[src/rtl/cache_pkg.sv]
// Shared cache address helpers: field widths, the default address layout and way-index sizing.
package cache_pkg;

  function automatic int unsigned offset_width(input int unsigned block_size);
    return (block_size > 8) ? $clog2(block_size / 8) : 0;
  endfunction

  function automatic int unsigned set_width(input int unsigned num_sets);
    return $clog2(num_sets);
  endfunction

  function automatic int unsigned tag_width(input int unsigned addr_size,
                                            input int unsigned num_sets,
                                            input int unsigned block_size);
    return addr_size - set_width(num_sets) - offset_width(block_size);
  endfunction

  function automatic int unsigned way_width(input int unsigned num_ways);
    return (num_ways > 2) ? $clog2(num_ways) : 1;
  endfunction

  localparam int unsigned CACHE_ADDR_SIZE  = 32;
  localparam int unsigned CACHE_NUM_SETS   = 16;
  localparam int unsigned CACHE_BLOCK_SIZE = 32;
  localparam int unsigned CACHE_NUM_WAYS   = 4;

  localparam int unsigned CACHE_OFF_W = offset_width(CACHE_BLOCK_SIZE);
  localparam int unsigned CACHE_SET_W = set_width(CACHE_NUM_SETS);
  localparam int unsigned CACHE_TAG_W = tag_width(CACHE_ADDR_SIZE, CACHE_NUM_SETS, CACHE_BLOCK_SIZE);
  localparam int unsigned CACHE_WAY_W = way_width(CACHE_NUM_WAYS);

  typedef struct packed {
    logic [CACHE_TAG_W-1:0] tag;
    logic [CACHE_SET_W-1:0] set_idx;
    logic [CACHE_OFF_W-1:0] byte_offset;
  } cache_addr_t;

endpackage

[src/rtl/plru_tree.sv]
// Combinational pseudo-LRU tree for one set: walks the heap-ordered bits to the victim leaf
// and produces the bits after touching a given way (path nodes point away from it).
module plru_tree
  import cache_pkg::*;
#(
  parameter int unsigned NUM_WAYS = 4,
  localparam int unsigned WAY_W = way_width(NUM_WAYS)
) (
  input  logic [NUM_WAYS-2:0] i_bits,
  input  logic [WAY_W-1:0]    i_touch_way,
  output logic [WAY_W-1:0]    o_victim,
  output logic [NUM_WAYS-2:0] o_next_bits
);

  localparam int unsigned LEVELS = $clog2(NUM_WAYS);

  always_comb begin
    int node;
    o_victim = '0;
    node     = 0;
    for (int lvl = 0; lvl < LEVELS; lvl++) begin
      o_victim[LEVELS-1-lvl] = i_bits[node];
      node = 2 * node + (i_bits[node] ? 2 : 1);
    end
  end

  // The root decides the way MSB, so the touched way is walked MSB first.
  always_comb begin
    int node;
    o_next_bits = i_bits;
    node        = 0;
    for (int lvl = 0; lvl < LEVELS; lvl++) begin
      o_next_bits[node] = ~i_touch_way[LEVELS-1-lvl];
      node = 2 * node + (i_touch_way[LEVELS-1-lvl] ? 2 : 1);
    end
  end

endmodule

[src/rtl/plru_cru.sv]
// Tree pseudo-LRU replacement unit: per-set tree state, combinational victim, replace-over-access updates.
// Optional PLRU_INVALID_FIRST_EN: adds valid_mask and prefers the lowest invalid way as victim.
module plru_cru
  import cache_pkg::*;
#(
  parameter int unsigned ADDR_SIZE  = 32,
  parameter int unsigned NUM_SETS   = 16,
  parameter int unsigned BLOCK_SIZE = 32,
  parameter int unsigned NUM_WAYS   = 4,
  localparam int unsigned WAY_W = way_width(NUM_WAYS)
) (
  input  logic                 clk,
  input  logic                 rst,
  input  logic [ADDR_SIZE-1:0] addr,
  input  logic                 access,
  input  logic [WAY_W-1:0]     access_way,
  input  logic                 replace,
`ifdef PLRU_INVALID_FIRST_EN
  input  logic [NUM_WAYS-1:0]  valid_mask,
`endif
  output logic [WAY_W-1:0]     victim
);

  localparam int unsigned OFF_W = offset_width(BLOCK_SIZE);
  localparam int unsigned SET_W = set_width(NUM_SETS);
  localparam int unsigned NODES = NUM_WAYS - 1;

  logic [NODES-1:0] r_tree [NUM_SETS];

  logic [SET_W-1:0] w_set;
  logic [NODES-1:0] w_bits;
  logic [NODES-1:0] w_next_bits;
  logic [WAY_W-1:0] w_tree_victim;
  logic [WAY_W-1:0] w_victim;
  logic [WAY_W-1:0] w_touch_way;
  logic             w_update;
  logic             w_unused_addr;

  // Tag and byte-offset bits do not take part in replacement.
  assign w_unused_addr = ^addr;
  assign w_set         = addr[OFF_W +: SET_W];
  assign w_bits        = r_tree[w_set];

  plru_tree #(
    .NUM_WAYS (NUM_WAYS)
  ) u_tree (
    .i_bits      (w_bits),
    .i_touch_way (w_touch_way),
    .o_victim    (w_tree_victim),
    .o_next_bits (w_next_bits)
  );

`ifdef PLRU_INVALID_FIRST_EN
  always_comb begin
    w_victim = w_tree_victim;
    for (int i = NUM_WAYS - 1; i >= 0; i--) begin
      if (!valid_mask[i]) begin
        w_victim = WAY_W'(i);
      end
    end
  end
`else
  assign w_victim = w_tree_victim;
`endif

  // A fill consumes the reported victim and wins over a same-cycle hit.
  assign w_touch_way = replace ? w_victim : access_way;
  assign w_update    = replace | access;
  assign victim      = w_victim;

  generate
    for (genvar gi = 0; gi < NUM_SETS; gi++) begin : g_set
      always_ff @(posedge clk) begin
        if (rst) begin
          r_tree[gi] <= '0;
        end else if (w_update && (w_set == SET_W'(gi))) begin
          r_tree[gi] <= w_next_bits;
        end
      end
    end
  endgenerate

endmodule

[config.mk]
export PLATFORM = asap7
export DESIGN_NAME = plru_cru
export DESIGN_NICKNAME = d
export VERILOG_FILES = /design/src/rtl/cache_pkg.sv /design/src/rtl/plru_tree.sv /design/src/rtl/plru_cru.sv
export SDC_FILE = /design/constraint.sdc
export NUM_CORES = 1
export LEC_CHECK = 0
export BUFFER_PORTS_ARGS = -buffer_cell BUFx4_ASAP7_75t_R
export CAP_MARGIN = 20
export CORE_UTILIZATION = 42
export CORNER = BC
export CTS_CLUSTER_SIZE = 12
export DETAILED_ROUTE_END_ITERATION = 7
export PLACE_DENSITY_LB_ADDON = 0.08
export SYNTH_ARGS = -nofsm -noshare
export SYNTH_HDL_FRONTEND = slang
export SYNTH_HIERARCHICAL = 1
export SYNTH_MINIMUM_KEEP_SIZE = 0
export SYNTH_SLANG_ARGS = --single-unit
[constraint.sdc]
# times in ps, capacitances in fF
create_clock -name clk -period 570 [get_ports clk]
set_clock_uncertainty 5 [all_clocks]
set_input_delay 114 -clock clk [delete_from_list [all_inputs] [get_ports clk]]
set_output_delay 114 -clock clk [all_outputs]
set_load 2 [all_outputs]
Yosys cells after proc, flatten, opt, wreduce, memory -nomap -nowiden
Memory sizes are Yosys's and may differ from the RTL's. Cells that the tools add are included.

Register bits after elaboration: 0. Memory bits (writable): 48. Logic and storage cells: 131. Memories: 1.

Magnitude comparators: 3. Equality and inequality tests: 15. Multiplexer cells: 75. Bitwise logic cells: 19. Reductions and logical operators: 18.

Memory list: r_tree (words 16, bits a word 3, rd ports 1, clocked after memory_dff 0, write ports 16, line plru_cru.sv:28) `logic [NODES-1:0] r_tree [NUM_SETS];`.

Operators by type and width (number): $lt A32 B4 Y1 const B (2); $mux W1 (53); $mux W3 (16); $eq A4 B4 Y1 const B (8); $ge A32 B1 Y1 const B (1); $logic_and A1 B1 Y1 (17); $or A1 B1 Y1 (17); $eq A4 B3 Y1 const B (4); $eq A4 B2 Y1 const B (2); $mux W2 (3); $eq A4 B1 Y1 const B (1); $logic_not A4 Y1 (1); $bwmux W3 (1); $bmux W1 S2 (1); $demux W1 S2 (1); $not A1 Y1 (2).

Longest topological paths before layout
Gate-level depths: netlist of the first run. An unclocked memory read counts as a cell.

Depth after elaboration: 13. Gate-level depth with buffers: 14. Mapped depth without buffers: 12.

By module
The synthesis of the first run kept the hierarchy.

By module, submodules not included: plru_cru (times used 1, cells each 279, area an instance 35.721 µm², seq. area each 13.997 µm²); plru_tree (times used 1, cells each 10, area an instance 0.875 µm², seq. area each 0.000 µm²).

Worst setup path before layout of the first run
Ideal clock, no wire load.

Path type: input-to-reg. Start: input addr[2]. End: memory r_tree[10][2] (netlist bit). Setup time: 15.2 ps. Data arrival time: 356.1 ps. Required time: 549.8 ps. Path slack: 193.7 ps. Stages: 14. Buffers on the path: 2. Cell sequence: INVx1 > BUFx2 > OA211x2 > OA33x2 > AND2x2 > NAND2x1 > OAI21x1 > AND2x2 > AO21x1 > INVx2 > AND2x4 > AO21x2 > BUFx2 > OA211x2.

RTL lines: start: declaration (line plru_cru.sv:14) `input logic [ADDR_SIZE-1:0] addr,`; end: declaration (line plru_cru.sv:28).

Worst setup path in the final report of the first run
Start: input addr[2]. End: output victim[0].

Cells in the longest elaborated chain, start to end: 5.

RTL lines: $mem_v2 Z16 W3 *; $mux W2 (line plru_tree.sv:23) `node = 2 * node + (i_bits[node] ? 2 : 1);`; $bmux W1 S2 * (line plru_tree.sv:22) `o_victim[LEVELS-1-lvl] = i_bits[node];`; $mux W1 (not written as such) * (2 in a row) (line plru_tree.sv:22); end: declaration (line plru_cru.sv:21) `output logic [WAY_W-1:0] victim`.

Every way passes the cells marked *; elsewhere a longest branch is shown, timed or not. The select of a mux whose other input is x is not followed.

==> results.toml, run 1 <==
[outcome]
status = "finished, final reports clean"

[clocking]
clkLatencyLatePin_ps = 42
ctsResizeCount = 0
holdBufCountCts = 0
clk_pin_slew_worst_paths_ps = 30
clock_tree.htree_level_count = 2
cts-root-buf = "BUFx2"
postCtsSetupBuffers = 0
cts-buffers-inserted = 5
tritoncts_clock_tree = "built"
clockBufferDepth = 2
cts_sinks = 48

[worst_setup_path]
arrival_ps = 318
cp.required_ps = 451
timing.critical_path.to_type = "output port"
worstSetupPathType = "input pin to output port"
cp_max_fo = 22
timing.critical_path.from_type = "input pin"

[die]
dieHeight_um = 11.3
die_area_sq_um = 128
placeable_area_sq_um = 85.3
floorplan.io_pins = 40
placement_rows = 34
die_w_um = 11.3
floorplan.initialDensity = 0.429

[worst_hold_path]
holdCritPathClass = "flop to flop"

[sta]
timing.max_slew.rel_slack = 0.404
timing.setup.tns_ps = 0
finalSetupViolCount = 0
grt_setup_unrepaired = "false"
final_critical_path_setup_slack_ps = 133
min_period_over_period = 0.767
achievable-frequency_mhz = 2290
worst_pin_slew_ps = 191
finalCriticalPeriod_ps = 437
final_hold_viol_count = 0
final_count_of_pins_violating_max_slew = 0

[synth]
synth_async_sr_flop_share = 0
synthDistinctLibCells = 22
ys_seq_area_frac = 0.382
syn_area_sq_um = 36.6
synth_most_common_cell = "NAND2x1"
synth_top_cell_by_area = "DFFHQNx1"
post_synth.cell_area_avg_sq_um = 0.127
syn-instance-count = 289
synth.ff_latch_count = 48
synth.top_cells.by_count = "77 x NAND2x1, 72 x OA211x2, 48 x DFFHQNx1"
yosys_warnings = 33
post-synth-top-area-fraction = 0.382
syn_nets = 327
synth_area_leaders = "DFFHQNx1 38%, OA211x2 23%, NAND2x1 18%, INVx1 3.6%, BUFx2 3.2%"
ys_dominant_reg_cell = "DFFHQNx1"

[place]
post-place-ws_ps = 135
dp_hpwl_um = 418
place.gp.congestion = 0.541
io_buffers = 11

[final_layout]
largest_register_ff_count = 48
registers.top_by_ff_count = "r_tree"
antenna-diode-count = 0
finish.net_count = 322
finish.utilization = 0.450
top_flop_regs = "r_tree (48)"
layout-drive-gt1-share = 0.400
synthToLayoutAreaGrowth_pct = 4.86

[global_route]
grt-ovfl-total = 0
global_route_wire_length_before_repair_mm = 1.07
grt_usage = 0.0671
first_global_vias = 2201
grt_start_max_net_pins = 59

[route]
antenna_left = 0
dr_wl_m4_um = 43
dr_wl_m3_um = 295
vias_per_cell = 7.20
dr.pass1.iters = 4
route.detailed.drc = 0
drt_iter0_drc = 95
wl_um = 669
post_drt_wl_per_cell_um = 1.90
wl_m2_um = 322
vias = 2541

[run]
cap_violations = 0

[power]
share_seq_of_total_power = 0.553
p_int_uw = 174
max-vdd-ir-drop_uv = 1400
net_load_switching_power_uw = 70.3
static-leakage-power_uw = 0.0235
clock_network_fraction_of_design_power = 0.252
total_power_uw = 244
power_frac_comb = 0.196
sw_frac_of_total = 0.288
p_per_area_nw_per_um2 = 6370
[cells by family (layout without fill, tap and decap cells)]
logic type      count (synthesis)  count (layout)  share of synthesized area
simple gates                  102             102                      0.255
buf+inv                        55              51                     0.0924
compound gates                 84              84                      0.270
flops                          48              48                      0.382
[worst max-delay path: stages]
cell and delay, ps:
BUFx4 24, INVx1 38, OA211x2 44, OA33x2 29, AND2x2 20, NAND2x1 11, OAI21x1 10, BUFx4 21
[area by class of cell]
type | count | area (sq um)
clock buffer | 8 | 0.627
tap | 68 | 1.98
sequential | 48 | 14.0
fill | 439 | 46.9
timing repair buffer | 11 | 1.12
multi-input combinational | 186 | 19.2
inverter | 32 | 1.43
[metal layers]
layer | up-vias | GRT usage | part of all wire
M4 | 9 | 0.0186 | 0.064
M5 | 0 | 0.0147 | 0.013
M1 | 1007 | - | -
M2 | 1432 | 0.179 | 0.48
M6 | 0 | 0 | 0
M3 | 93 | 0.117 | 0.44
M7 | - | 0 | 0
[power by group through the flow]
stage               Combinational [uW]  Sequential, uW  Clock, uW
floorplan                         42.1             140          0
global placement                  47.8             140          0
detailed placement                47.7             140          0
CTS                               48.0             135       61.7
global route                      50.4             135       65.6
finish                            47.8             135       61.5
[layout by cell type (no fill, tap or decap)]
cell type,Yosys,final
DFFHQNx1,48,48
INVx1,30,30
AND2x4,1,1
OAI21x1,2,2
BUFx2,16,7
OR5x1,3,3
NOR2x2,1,1
OR4x1,6,6
AND2x2,5,5
NAND2x1,77,77
OR4x2,4,4
OR3x1,3,3
OR2x2,2,2
BUFx4,0,11
OA21x2,1,1
AO21x2,1,1
OA33x2,6,6
BUFx4f,2,1
AO21x1,2,2
INVx2,2,2
OA211x2,72,72
[through the flow]
step | std cells | area, sq um | hold WS [ps]
after floorplan | 289 | 36.6 | 50.5
after global placement | 345 | 37.7 | 51.2
after detailed placement | 345 | 37.7 | 51.2
after CTS | 353 | 38.4 | 53.0
after global routing | 353 | 38.4 | 54.1
final | 353 | 38.4 | 52.7
[path summary, 6_finish.rpt]
path                  from           end  slack [ps]  cells past startpoint
max                addr[2]     victim[0]         133                      8
min           r_tree[5][2]  r_tree[5][2]          53                      2
max reg2reg  r_tree[15][0]  r_tree[6][2]         290                      9
min reg2reg   r_tree[5][2]  r_tree[5][2]          53                      2
Power figures use the tool's default switching activity.
==> run 2: changes to the inputs <==
==> constraint.sdc (replaced) <==
# times in ps, capacitances in fF
create_clock -name clk -period 350 [get_ports clk]
set_clock_uncertainty 5 [all_clocks]
set_input_delay 70 -clock clk [delete_from_list [all_inputs] [get_ports clk]]
set_output_delay 70 -clock clk [all_outputs]
set_load 2 [all_outputs]
==> results.toml, run 2 (synthesis results as in run 1) <==
[sta]
grt_setup_unrepaired = "false"
finalSetupViolCount = 0
hold_slack_ps = 53.0
final_hold_viol_count = 0
min_period_over_period = 0.898
timing.max_slew.rel_slack = 0.737
timing.setup.tns_ps = 0
worst_pin_slew_ps = 84.1
finalCriticalPeriod_ps = 314
final_critical_path_setup_slack_ps = 35.7
final_count_of_pins_violating_max_slew = 0
achievable-frequency_mhz = 3180

[die]
placement_rows = 34
floorplan.io_pins = 40
die_w_um = 11.3
die_area_sq_um = 128
placeable_area_sq_um = 85.3
floorplan.initialDensity = 0.429
dieHeight_um = 11.3

[place]
post_dp_cell_area_sq_um = 39.0
dp_hpwl_um = 455
place.gp.congestion = 0.552
io_buffers = 11
post-place-ws_ps = 2.30

[global_route]
first_global_vias = 2270
grt_usage = 0.0684
grt_start_max_net_pins = 49
global_route_wire_length_before_repair_mm = 1.11
grt-ovfl-total = 0

[clocking]
clockBufferDepth = 2
postCtsSetupBuffers = 0
cts_sinks = 48
clk_pin_slew_worst_paths_ps = 32
clkLatencyLatePin_ps = 43
holdBufCountCts = 0
cts-buffers-inserted = 5
ctsResizeCount = 0
clock_tree.htree_level_count = 2
cts-root-buf = "BUFx2"
tritoncts_clock_tree = "built"

[worst_setup_path]
regToRegStartpoint = "r_tree[2][0]"
timing.critical_path.to_type = "output port"
cp_max_fo = 9
timing.critical_path.from_type = "input pin"
critical_path.startpoint = "addr[3]"
critical-path-slowest-cell = "OA33x2"
cp.required_ps = 275
timing.reg2reg.setup_slack_ps = 74
arrival_ps = 239
timing.critical_path.cells = "BUFx4 -> BUFx3 -> NAND2x1 -> OA211x2 -> OA33x2 -> AND2x2 -> NAND2x1 -> OAI21x1 -> BUFx4"
critical-path-max-stage-delay_ps = 30
worstSetupPathType = "input pin to output port"

[power]
total_power_uw = 439
static-leakage-power_uw = 0.0249
p_per_area_nw_per_um2 = 11000
max-vdd-ir-drop_uv = 3790

[route]
vias_per_cell = 7.05
wl_m2_um = 332
wl_um = 694
dr.pass1.iters = 4
vias = 2573
antenna_left = 0
dr_wl_m4_um = 37
drt_iter0_drc = 99
post_drt_wl_per_cell_um = 1.90
route.detailed.drc = 0
dr_wl_m3_um = 316

[final_layout]
layout.cells.most_common_list = "77 x NAND2x1, 72 x OA211x2, 48 x DFFHQNx1"
registers.top_by_ff_count = "r_tree"
synthToLayoutAreaGrowth_pct = 9.36
stdcell_area_sq_um = 40.0
largest_register_ff_count = 48
finish.net_count = 334
layout-drive-gt1-share = 0.424
most_common_cell_after_layout_fill_and_taps_aside = "NAND2x1"
top_flop_regs = "r_tree (48)"
antenna-diode-count = 0

[worst_hold_path]
worstHoldStart = "r_tree[0][0]"
holdCritPathClass = "flop to flop"

[outcome]
status = "finished, final reports clean"

[run]
cap_violations = 0
==> run 2: worst paths after layout <==
path | depth (start not counted) | end
max | 9 | victim[0]
max reg2reg | 12 | r_tree[0][2]
min | 2 | r_tree[0][0]
min reg2reg | 2 | r_tree[0][0]
==> run 2: worst max-delay path: cells and delay by family <==
kind | cells | cell delay, ps
compound gates | 3 | 67
buf+inv | 3 | 63
simple gates | 3 | 38
==> run 2: cell type report <==
cell class              instances  area [sq um]
inverters                      32          1.43
fillers                       462          45.2
multi-input cells             186          19.2
repair buffers                 23          2.41
flip-flops and latches         48          14.0
clock buffers                   8         0.991
well taps                      68          1.98
==> run 2: report_power, final <==
group          total [uW]  internal [uW]  switching, uW
Sequential            220            215           5.13
Clock                 136           68.0           68.2
Combinational        82.9           38.6           44.3
Total                 439            322            118
==> run 2: routing by layer <==
metal,global-route usage,share of wire
M7,0,0
M6,0,0
M5,0.0130,0.0086
M4,0.0170,0.053
M3,0.127,0.46
M2,0.177,0.48
==> run 2: metrics by stage <==
stage                     instances   util
after floorplan                 289      -
after global placement          357  0.458
after detailed placement        357  0.458
after CTS                       365  0.469
after global routing            365  0.469
final                           365  0.469
